File: src/rtl/pipeline_hazard_ctrl_pkg.sv
// ---------------------------------------------------------------------------
// pipeline_hazard_ctrl_pkg
// Shared types and constants for the pipeline hazard controller:
//   - ctrl_state_e : controller FSM states
//   - pipe_ctrl_t  : bundle of PC / pipeline-register enables and flushes
//   - ctrl_uniform : builds a pipe_ctrl_t with every enable and every flush
//                    set to the same value
// ---------------------------------------------------------------------------
package pipeline_hazard_ctrl_pkg;

  localparam int REG_ADDR_W = 5;
  localparam int WAIT_CNT_W = 8;

  typedef enum logic [1:0] {
    RUN      = 2'd0,
    MEM_WAIT = 2'd1,
    ERROR    = 2'd2
  } ctrl_state_e;

  typedef struct packed {
    logic pc_en;
    logic ifid_en;
    logic idex_en;
    logic exmem_en;
    logic memwb_en;
    logic ifid_flush;
    logic idex_flush;
    logic memwb_flush;
  } pipe_ctrl_t;

  function automatic pipe_ctrl_t ctrl_uniform(input logic en, input logic flush);
    pipe_ctrl_t c;
    c.pc_en       = en;
    c.ifid_en     = en;
    c.idex_en     = en;
    c.exmem_en    = en;
    c.memwb_en    = en;
    c.ifid_flush  = flush;
    c.idex_flush  = flush;
    c.memwb_flush = flush;
    return c;
  endfunction

endpackage

File: src/rtl/pipeline_hazard_ctrl_if.sv
// ---------------------------------------------------------------------------
// pipeline_hazard_ctrl_if
// Bundles the hazard sources coming from the datapath and the sequencing
// controls going back to it.
//   master : datapath side - drives hazard sources, receives controls
//   slave  : controller side - receives hazard sources, drives controls
// Hazard sources: IFID_rs1/rs2, IDEX_MemoryRead, IDEX_rd, EXMEM_MemoryRead,
//   EXMEM_MemoryWrite, mem_ready, branch_taken.
// Controls: pc_en, ifid/idex/exmem/memwb_en, ifid/idex/memwb_flush,
//   mem_error, stall_count[CNT_W].
// ---------------------------------------------------------------------------
interface pipeline_hazard_ctrl_if #(
  parameter int CNT_W = 16
);
  import pipeline_hazard_ctrl_pkg::*;

  logic [REG_ADDR_W-1:0] IFID_rs1;
  logic [REG_ADDR_W-1:0] IFID_rs2;
  logic                  IDEX_MemoryRead;
  logic [REG_ADDR_W-1:0] IDEX_rd;
  logic                  EXMEM_MemoryRead;
  logic                  EXMEM_MemoryWrite;
  logic                  mem_ready;
  logic                  branch_taken;

  logic                  pc_en;
  logic                  ifid_en;
  logic                  idex_en;
  logic                  exmem_en;
  logic                  memwb_en;
  logic                  ifid_flush;
  logic                  idex_flush;
  logic                  memwb_flush;
  logic                  mem_error;
  logic [CNT_W-1:0]      stall_count;

  modport master (
    output IFID_rs1, IFID_rs2, IDEX_MemoryRead, IDEX_rd,
           EXMEM_MemoryRead, EXMEM_MemoryWrite, mem_ready, branch_taken,
    input  pc_en, ifid_en, idex_en, exmem_en, memwb_en,
           ifid_flush, idex_flush, memwb_flush, mem_error, stall_count
  );

  modport slave (
    input  IFID_rs1, IFID_rs2, IDEX_MemoryRead, IDEX_rd,
           EXMEM_MemoryRead, EXMEM_MemoryWrite, mem_ready, branch_taken,
    output pc_en, ifid_en, idex_en, exmem_en, memwb_en,
           ifid_flush, idex_flush, memwb_flush, mem_error, stall_count
  );

endinterface

File: src/rtl/pipeline_hazard_ctrl_hazard_detect.sv
// ---------------------------------------------------------------------------
// pipeline_hazard_ctrl_hazard_detect
// Combinational load-use detector: the load in EX writes a register that
// the instruction in ID reads. x0 is hard-wired zero, so rd=0 never hazards.
//   idex_mem_read_i : instruction in EX is a load
//   idex_rd_i       : destination register of the instruction in EX
//   ifid_rs1_i/rs2_i: source registers of the instruction in ID
//   load_use_o      : one-bubble stall required
// ---------------------------------------------------------------------------
module pipeline_hazard_ctrl_hazard_detect
  import pipeline_hazard_ctrl_pkg::*;
(
  input  logic                  idex_mem_read_i,
  input  logic [REG_ADDR_W-1:0] idex_rd_i,
  input  logic [REG_ADDR_W-1:0] ifid_rs1_i,
  input  logic [REG_ADDR_W-1:0] ifid_rs2_i,
  output logic                  load_use_o
);

  logic rd_nonzero;
  logic rs_match;

  assign rd_nonzero = (idex_rd_i != '0);
  assign rs_match   = (idex_rd_i == ifid_rs1_i) || (idex_rd_i == ifid_rs2_i);
  assign load_use_o = idex_mem_read_i && rd_nonzero && rs_match;

endmodule

File: src/rtl/pipeline_hazard_ctrl.sv
// ---------------------------------------------------------------------------
// pipeline_hazard_ctrl
// Per-cycle advance / hold / bubble sequencing for the PC and the IF/ID,
// ID/EX, EX/MEM and MEM/WB registers of the five-stage core. Also counts
// cycles with the PC held (saturating) and flags a data-memory timeout.
//   clk  : single clock, rising edge
//   rst  : synchronous, active-high reset
//   bus  : pipeline_hazard_ctrl_if.slave (hazard sources in, controls out)
// Parameters:
//   CNT_W       : stall_count width
//   MEM_TIMEOUT : consecutive memory-wait cycles tolerated before ERROR (1..255)
//
// state    | meaning
// ---------+----------------------------------------------------------------
// RUN      | normal flow; load-use / branch handled with bubbles
// MEM_WAIT | data access outstanding in MEM; upstream frozen, MEM/WB bubbled
// ERROR    | memory timed out; whole pipeline frozen until reset
// ---------------------------------------------------------------------------
module pipeline_hazard_ctrl
  import pipeline_hazard_ctrl_pkg::*;
#(
  parameter int CNT_W       = 16,
  parameter int MEM_TIMEOUT = 255
) (
  input  logic                        clk,
  input  logic                        rst,
  pipeline_hazard_ctrl_if.slave       bus
);

  localparam logic [WAIT_CNT_W-1:0] TIMEOUT_CNT = WAIT_CNT_W'(MEM_TIMEOUT);
  localparam logic [WAIT_CNT_W-1:0] WAIT_ONE    = WAIT_CNT_W'(1);
  localparam logic [CNT_W-1:0]      STALL_ONE   = CNT_W'(1);
  localparam logic [CNT_W-1:0]      STALL_MAX   = '1;

  ctrl_state_e           state_q, state_d;
  logic [WAIT_CNT_W-1:0] wait_cnt_q, wait_cnt_d;
  logic [WAIT_CNT_W-1:0] wait_inc;
  logic [CNT_W-1:0]      stall_cnt_q, stall_cnt_d;
  logic                  mem_error_q, mem_error_d;

  logic                  load_use;
  logic                  mem_busy;
  pipe_ctrl_t            ctrl;

  pipeline_hazard_ctrl_hazard_detect u_hazard_detect (
    .idex_mem_read_i (bus.IDEX_MemoryRead),
    .idex_rd_i       (bus.IDEX_rd),
    .ifid_rs1_i      (bus.IFID_rs1),
    .ifid_rs2_i      (bus.IFID_rs2),
    .load_use_o      (load_use)
  );

  assign mem_busy = (bus.EXMEM_MemoryRead || bus.EXMEM_MemoryWrite) && !bus.mem_ready;
  assign wait_inc = wait_cnt_q + WAIT_ONE;

  // Next-state and control decode. RUN and MEM_WAIT share the same priority
  // chain: once memory stops being busy, MEM_WAIT behaves exactly like RUN,
  // so a branch held in the frozen EX stage is honoured on the release cycle.
  always_comb begin
    state_d     = state_q;
    wait_cnt_d  = wait_cnt_q;
    mem_error_d = mem_error_q;
    ctrl        = ctrl_uniform(1'b1, 1'b0);

    unique case (state_q)
      RUN, MEM_WAIT: begin
        if (mem_busy) begin
          // Freeze everything behind MEM; MEM/WB takes a bubble so WB does
          // not retire the stalled access twice.
          ctrl             = ctrl_uniform(1'b0, 1'b0);
          ctrl.memwb_en    = 1'b1;
          ctrl.memwb_flush = 1'b1;
          wait_cnt_d       = wait_inc;
          if (wait_inc == TIMEOUT_CNT) begin
            state_d     = ERROR;
            mem_error_d = 1'b1;
          end else begin
            state_d = MEM_WAIT;
          end
        end else begin
          state_d    = RUN;
          wait_cnt_d = '0;
          if (bus.branch_taken) begin
            // Kill the two wrong-path instructions in IF/ID and ID/EX; any
            // load-use seen this cycle belongs to a killed instruction.
            ctrl.ifid_flush = 1'b1;
            ctrl.idex_flush = 1'b1;
          end else if (load_use) begin
            ctrl.pc_en      = 1'b0;
            ctrl.ifid_en    = 1'b0;
            ctrl.idex_flush = 1'b1;
          end
        end
      end
      ERROR: begin
        ctrl = ctrl_uniform(1'b0, 1'b0);
      end
      default: begin
        state_d    = RUN;
        wait_cnt_d = '0;
      end
    endcase

    if (rst) begin
      ctrl = ctrl_uniform(1'b0, 1'b1);
    end
  end

  always_comb begin
    stall_cnt_d = stall_cnt_q;
    if (!ctrl.pc_en && (stall_cnt_q != STALL_MAX)) begin
      stall_cnt_d = stall_cnt_q + STALL_ONE;
    end
  end

  always_ff @(posedge clk) begin
    if (rst) begin
      state_q     <= RUN;
      wait_cnt_q  <= '0;
      stall_cnt_q <= '0;
      mem_error_q <= 1'b0;
    end else begin
      state_q     <= state_d;
      wait_cnt_q  <= wait_cnt_d;
      stall_cnt_q <= stall_cnt_d;
      mem_error_q <= mem_error_d;
    end
  end

  assign bus.pc_en       = ctrl.pc_en;
  assign bus.ifid_en     = ctrl.ifid_en;
  assign bus.idex_en     = ctrl.idex_en;
  assign bus.exmem_en    = ctrl.exmem_en;
  assign bus.memwb_en    = ctrl.memwb_en;
  assign bus.ifid_flush  = ctrl.ifid_flush;
  assign bus.idex_flush  = ctrl.idex_flush;
  assign bus.memwb_flush = ctrl.memwb_flush;
  assign bus.mem_error   = mem_error_q;
  assign bus.stall_count = stall_cnt_q;

endmodule

File: src/flat_wrapper.sv
// flat-port wrapper written by rule: the top's interface ports become plain ports
module pipeline_hazard_ctrl_flat import pipeline_hazard_ctrl_pkg::*;
#(
  parameter int CNT_W       = 16,
  parameter int MEM_TIMEOUT = 255
)
  (clk, rst, bus_IFID_rs1, bus_IFID_rs2, bus_IDEX_MemoryRead, bus_IDEX_rd, bus_EXMEM_MemoryRead, bus_EXMEM_MemoryWrite, bus_mem_ready, bus_branch_taken, bus_pc_en, bus_ifid_en, bus_idex_en, bus_exmem_en, bus_memwb_en, bus_ifid_flush, bus_idex_flush, bus_memwb_flush, bus_mem_error, bus_stall_count);
  pipeline_hazard_ctrl_if #(.CNT_W(CNT_W)) bus_i ();
  input  logic clk;
  input  logic rst;
  input wire logic [$bits(bus_i.IFID_rs1)-1:0] bus_IFID_rs1;
  input wire logic [$bits(bus_i.IFID_rs2)-1:0] bus_IFID_rs2;
  input wire logic [$bits(bus_i.IDEX_MemoryRead)-1:0] bus_IDEX_MemoryRead;
  input wire logic [$bits(bus_i.IDEX_rd)-1:0] bus_IDEX_rd;
  input wire logic [$bits(bus_i.EXMEM_MemoryRead)-1:0] bus_EXMEM_MemoryRead;
  input wire logic [$bits(bus_i.EXMEM_MemoryWrite)-1:0] bus_EXMEM_MemoryWrite;
  input wire logic [$bits(bus_i.mem_ready)-1:0] bus_mem_ready;
  input wire logic [$bits(bus_i.branch_taken)-1:0] bus_branch_taken;
  output wire logic [$bits(bus_i.pc_en)-1:0] bus_pc_en;
  output wire logic [$bits(bus_i.ifid_en)-1:0] bus_ifid_en;
  output wire logic [$bits(bus_i.idex_en)-1:0] bus_idex_en;
  output wire logic [$bits(bus_i.exmem_en)-1:0] bus_exmem_en;
  output wire logic [$bits(bus_i.memwb_en)-1:0] bus_memwb_en;
  output wire logic [$bits(bus_i.ifid_flush)-1:0] bus_ifid_flush;
  output wire logic [$bits(bus_i.idex_flush)-1:0] bus_idex_flush;
  output wire logic [$bits(bus_i.memwb_flush)-1:0] bus_memwb_flush;
  output wire logic [$bits(bus_i.mem_error)-1:0] bus_mem_error;
  output wire logic [$bits(bus_i.stall_count)-1:0] bus_stall_count;
  assign bus_i.IFID_rs1 = bus_IFID_rs1;
  assign bus_i.IFID_rs2 = bus_IFID_rs2;
  assign bus_i.IDEX_MemoryRead = bus_IDEX_MemoryRead;
  assign bus_i.IDEX_rd = bus_IDEX_rd;
  assign bus_i.EXMEM_MemoryRead = bus_EXMEM_MemoryRead;
  assign bus_i.EXMEM_MemoryWrite = bus_EXMEM_MemoryWrite;
  assign bus_i.mem_ready = bus_mem_ready;
  assign bus_i.branch_taken = bus_branch_taken;
  assign bus_pc_en = bus_i.pc_en;
  assign bus_ifid_en = bus_i.ifid_en;
  assign bus_idex_en = bus_i.idex_en;
  assign bus_exmem_en = bus_i.exmem_en;
  assign bus_memwb_en = bus_i.memwb_en;
  assign bus_ifid_flush = bus_i.ifid_flush;
  assign bus_idex_flush = bus_i.idex_flush;
  assign bus_memwb_flush = bus_i.memwb_flush;
  assign bus_mem_error = bus_i.mem_error;
  assign bus_stall_count = bus_i.stall_count;
  pipeline_hazard_ctrl #(.CNT_W(CNT_W), .MEM_TIMEOUT(MEM_TIMEOUT)) u_core (.clk(clk), .rst(rst), .bus(bus_i));
endmodule
File: config.mk
export PLATFORM = ihp-sg13g2
export DESIGN_NAME = pipeline_hazard_ctrl_flat
export DESIGN_NICKNAME = d
export VERILOG_FILES = /design/src/rtl/pipeline_hazard_ctrl_pkg.sv /design/src/rtl/pipeline_hazard_ctrl_if.sv /design/src/rtl/pipeline_hazard_ctrl_hazard_detect.sv /design/src/rtl/pipeline_hazard_ctrl.sv /design/src/flat_wrapper.sv
export SDC_FILE = /design/constraint.sdc
export NUM_CORES = 1
export LEC_CHECK = 0
export ABC_AREA = 1
export BUFFER_PORTS_ARGS = -buffer_cell sg13g2_buf_2
export CORE_MARGIN = 18
export CORE_UTILIZATION = 49
export DETAILED_ROUTE_END_ITERATION = 16
export GPL_ROUTABILITY_DRIVEN = 0
export HOLD_SLACK_MARGIN = 0.12
export PLACE_DENSITY = 0.89
export SLEW_MARGIN = 20
export SYNTH_ARGS = -nofsm -noshare
export SYNTH_HDL_FRONTEND = slang
export SYNTH_SLANG_ARGS = --single-unit
File: constraint.sdc
create_clock -name clk -period 1.55 [get_ports clk]
set_input_delay 0.155 -clock clk [delete_from_list [all_inputs] [get_ports clk]]
set_output_delay 0.155 -clock clk [all_outputs]
set_load 0.02 [all_outputs]
==> flow_summary.ini <==
[floorplanning]
io_pins = 47
die_y_um = 114
core_mm2 = 0.00588
initial_core_util = 0.507
dieArea_mm2 = 0.0130
rows = 20
die_w_um = 114
nWellTaps = 0

[global_routing]
grt_pass1_wl_um = 9610
grt_max_degree = 9
antenna_found_initial = 0
grt_usage = 0.0664
grt_pass1_vias = 1627
overflow = 0

[timing]
worstMarginPinSlew_ps = 285
fmax_ghz = 0.601
setup_ws_ps = -115
setup_viol = 15
post-route-min-period_ps = 1670
final_max_slew_viol_count = 0
rsz0062_at_grt = true
fin_crit_sh = 1.07
hold_violations = 0
finClkSkew_ps = 3.65
drv_fanout = 0
timing.hold.ws_ps = 156
slew_headroom = 0.886

[worst_setup_path]
required_ps = 1610
reg2reg_depth = 12
end_kind = register
critPathKind = register to register
path_max_fanout = 8
start_kind = register
crit_arrival_ps = 1730

[cts]
htreeDepth = 2
cts_tree = done
clock_path_buffers = 2
cts.sinks = 27
holdBufCountCts = 0
clk_root_buffer_cell = buf_4
clk_pin_slew_ps = 50
clk_latency_ps = 190
cts_buffers = 5

[detailed_routing]
num_vias = 1610
ant_nets = 0
drc = 0
drtPass1Iterations = 4
wl_per_cell_um = 20.2
drt_iter0_drc = 46
avgViaCountPerCell = 5.21
wl_um = 6240

[place]
pre_cts_slack_ps = -60.3
io_buffers = 46
dp_hpwl_um = 4660
place_inst = 292

[yosys]
ys_ff_latch = 27
synth_area_mm2 = 0.00298
seq_area_frac_synth = 0.443
synth_cell_types = 26
synthCells = 212
avgSynthCellArea_um2 = 14.1
synth_warnings = 1

[final_layout]
final_common_cell = buf_2
final_cell_mix = buf_2 (47), tiehi (27), inv_1 (25), nand2_1 (25)
nets = 332
final_util = 0.658
drive_gt1_frac = 0.288
area_delta_synth_final_pct = 29.6
fin_cells = 309
antenna-diode-count = 0

[run_status]
outcome = complete, but fails checks
violations = negative setup slack

[power_and_ir_drop]
vdd_drop_max_v = 0.00311
power.density_mw_per_mm2 = 355
p_leak_nw = 149

[hold_path]
hold_class = input pin to register
min_path_cells = 2

[job]
drv_cap = 0
## synth_stat cells
| cell | n | share of area |
|---|---|---|
| nand2_1 | 35 | 0.085 |
| dfrbpq_1 | 27 | 0.44 |
| nor2_1 | 26 | 0.063 |
| inv_1 | 24 | 0.044 |
| a21oi_1 | 22 | 0.067 |
| nand3_1 | 15 | 0.046 |
| xnor2_1 | 10 | 0.049 |
| nor2b_1 | 6 | 0.018 |
| o21ai_1 | 6 | 0.018 |
| xor2_1 | 6 | 0.029 |
| inv_2 | 4 | 0.0097 |
| nand2_2 | 4 | 0.015 |
| nand4_1 | 4 | 0.015 |
| buf_1 | 3 | 0.0073 |
| nand2b_1 | 3 | 0.0091 |
| nor3_1 | 3 | 0.0091 |
| nor3_2 | 3 | 0.016 |
| and2_1 | 2 | 0.0061 |
| nor4_1 | 2 | 0.0073 |
| a21oi_2 | 1 | 0.0049 |
| a22oi_1 | 1 | 0.0036 |
| and3_1 | 1 | 0.0043 |
| buf_16 | 1 | 0.015 |
| buf_4 | 1 | 0.0049 |
| buf_8 | 1 | 0.0079 |
| tiehi | 1 | 0.0024 |
## final timing paths
| kind | from | end | slack, ps |
|---|---|---|---|
| min reg2reg | u_core.bus.mem_error | u_core.bus.mem_error | 300 |
| max | u_core.bus.stall_count[0] | u_core.bus.stall_count[2] | -120 |
| min | rst | u_core.bus.stall_count[10] | 160 |
| max reg2reg | u_core.bus.stall_count[0] | u_core.bus.stall_count[2] | -120 |
## layout make-up
class,instances,area [um^2]
multi-input cells,150,1460
clock inverters,1,5.44
fillers,283,2010
repair buffers,71,640
flip-flops and latches,27,1330
inverters,28,160
tie cells,27,196
clock buffers,5,72.6
## metal layers
metal | global-route usage | routed length [um]
Metal4 | 0.00187 | 180
Metal5 | 0 | 0
Metal3 | 0.103 | 2630
Metal2 | 0.168 | 3430
## power by group
part / internal (mW) / switching, mW
clock network: 0.121 / 0.145
logic: 0.0571 / 0.0884
registers: 0.956 / 0.00515
total: 1.13 / 0.239
## repair_timing
item                                    CTS  global route
endpoints found under the hold margin     0             0
setup buffers                            10             4
gates resized for setup                   2            24
endpoints found under the setup margin   15            16
pin swaps                                 6             8
## through the flow
| step | area, um^2 | total power [mW] | TNS, ps |
|---|---|---|---|
| floorplan | 3170 | 1.05 | 0 |
| detailed placement | 3590 | 1.11 | -343 |
| finish | 3870 | 1.37 | -1230 |
| global placement | 3590 | 1.10 | 0 |
| CTS | 3750 | 1.37 | 0 |
| global route | 3870 | 1.42 | -2900 |
## critical path, stage by stage (launching register included)
cell and delay [ps]:
dfrbpq_2 200, nand2_2 60, nor3_2 110, nand4_1 160
nor3_2 130, nand4_1 190, buf_1 130, nor3_2 80
nand3_1 90, buf_4 110, nand2_2 110, nand2_2 70
a21oi_1 90
## sequential cells by signal, summed over array words and instances, names as in the netlist
signal	cells
u_core.bus.stall_count	16
u_core.wait_cnt_q	8
u_core.state_q	2
u_core.bus.mem_error	1
## kinds of logic (layout without fill, tap and decap cells)
kind of cell	count (synthesis)	after routing	share of synthesized area
buffers and inverters	34	105	0.0888
xor gates and xnor gates	16	16	0.0779
AOI/OAI and AO/OA	30	30	0.0937
other	1	27	0.00243
and+or+nand+nor	104	104	0.294
DFF	27	27	0.443
(Power assumes the default switching activity.)
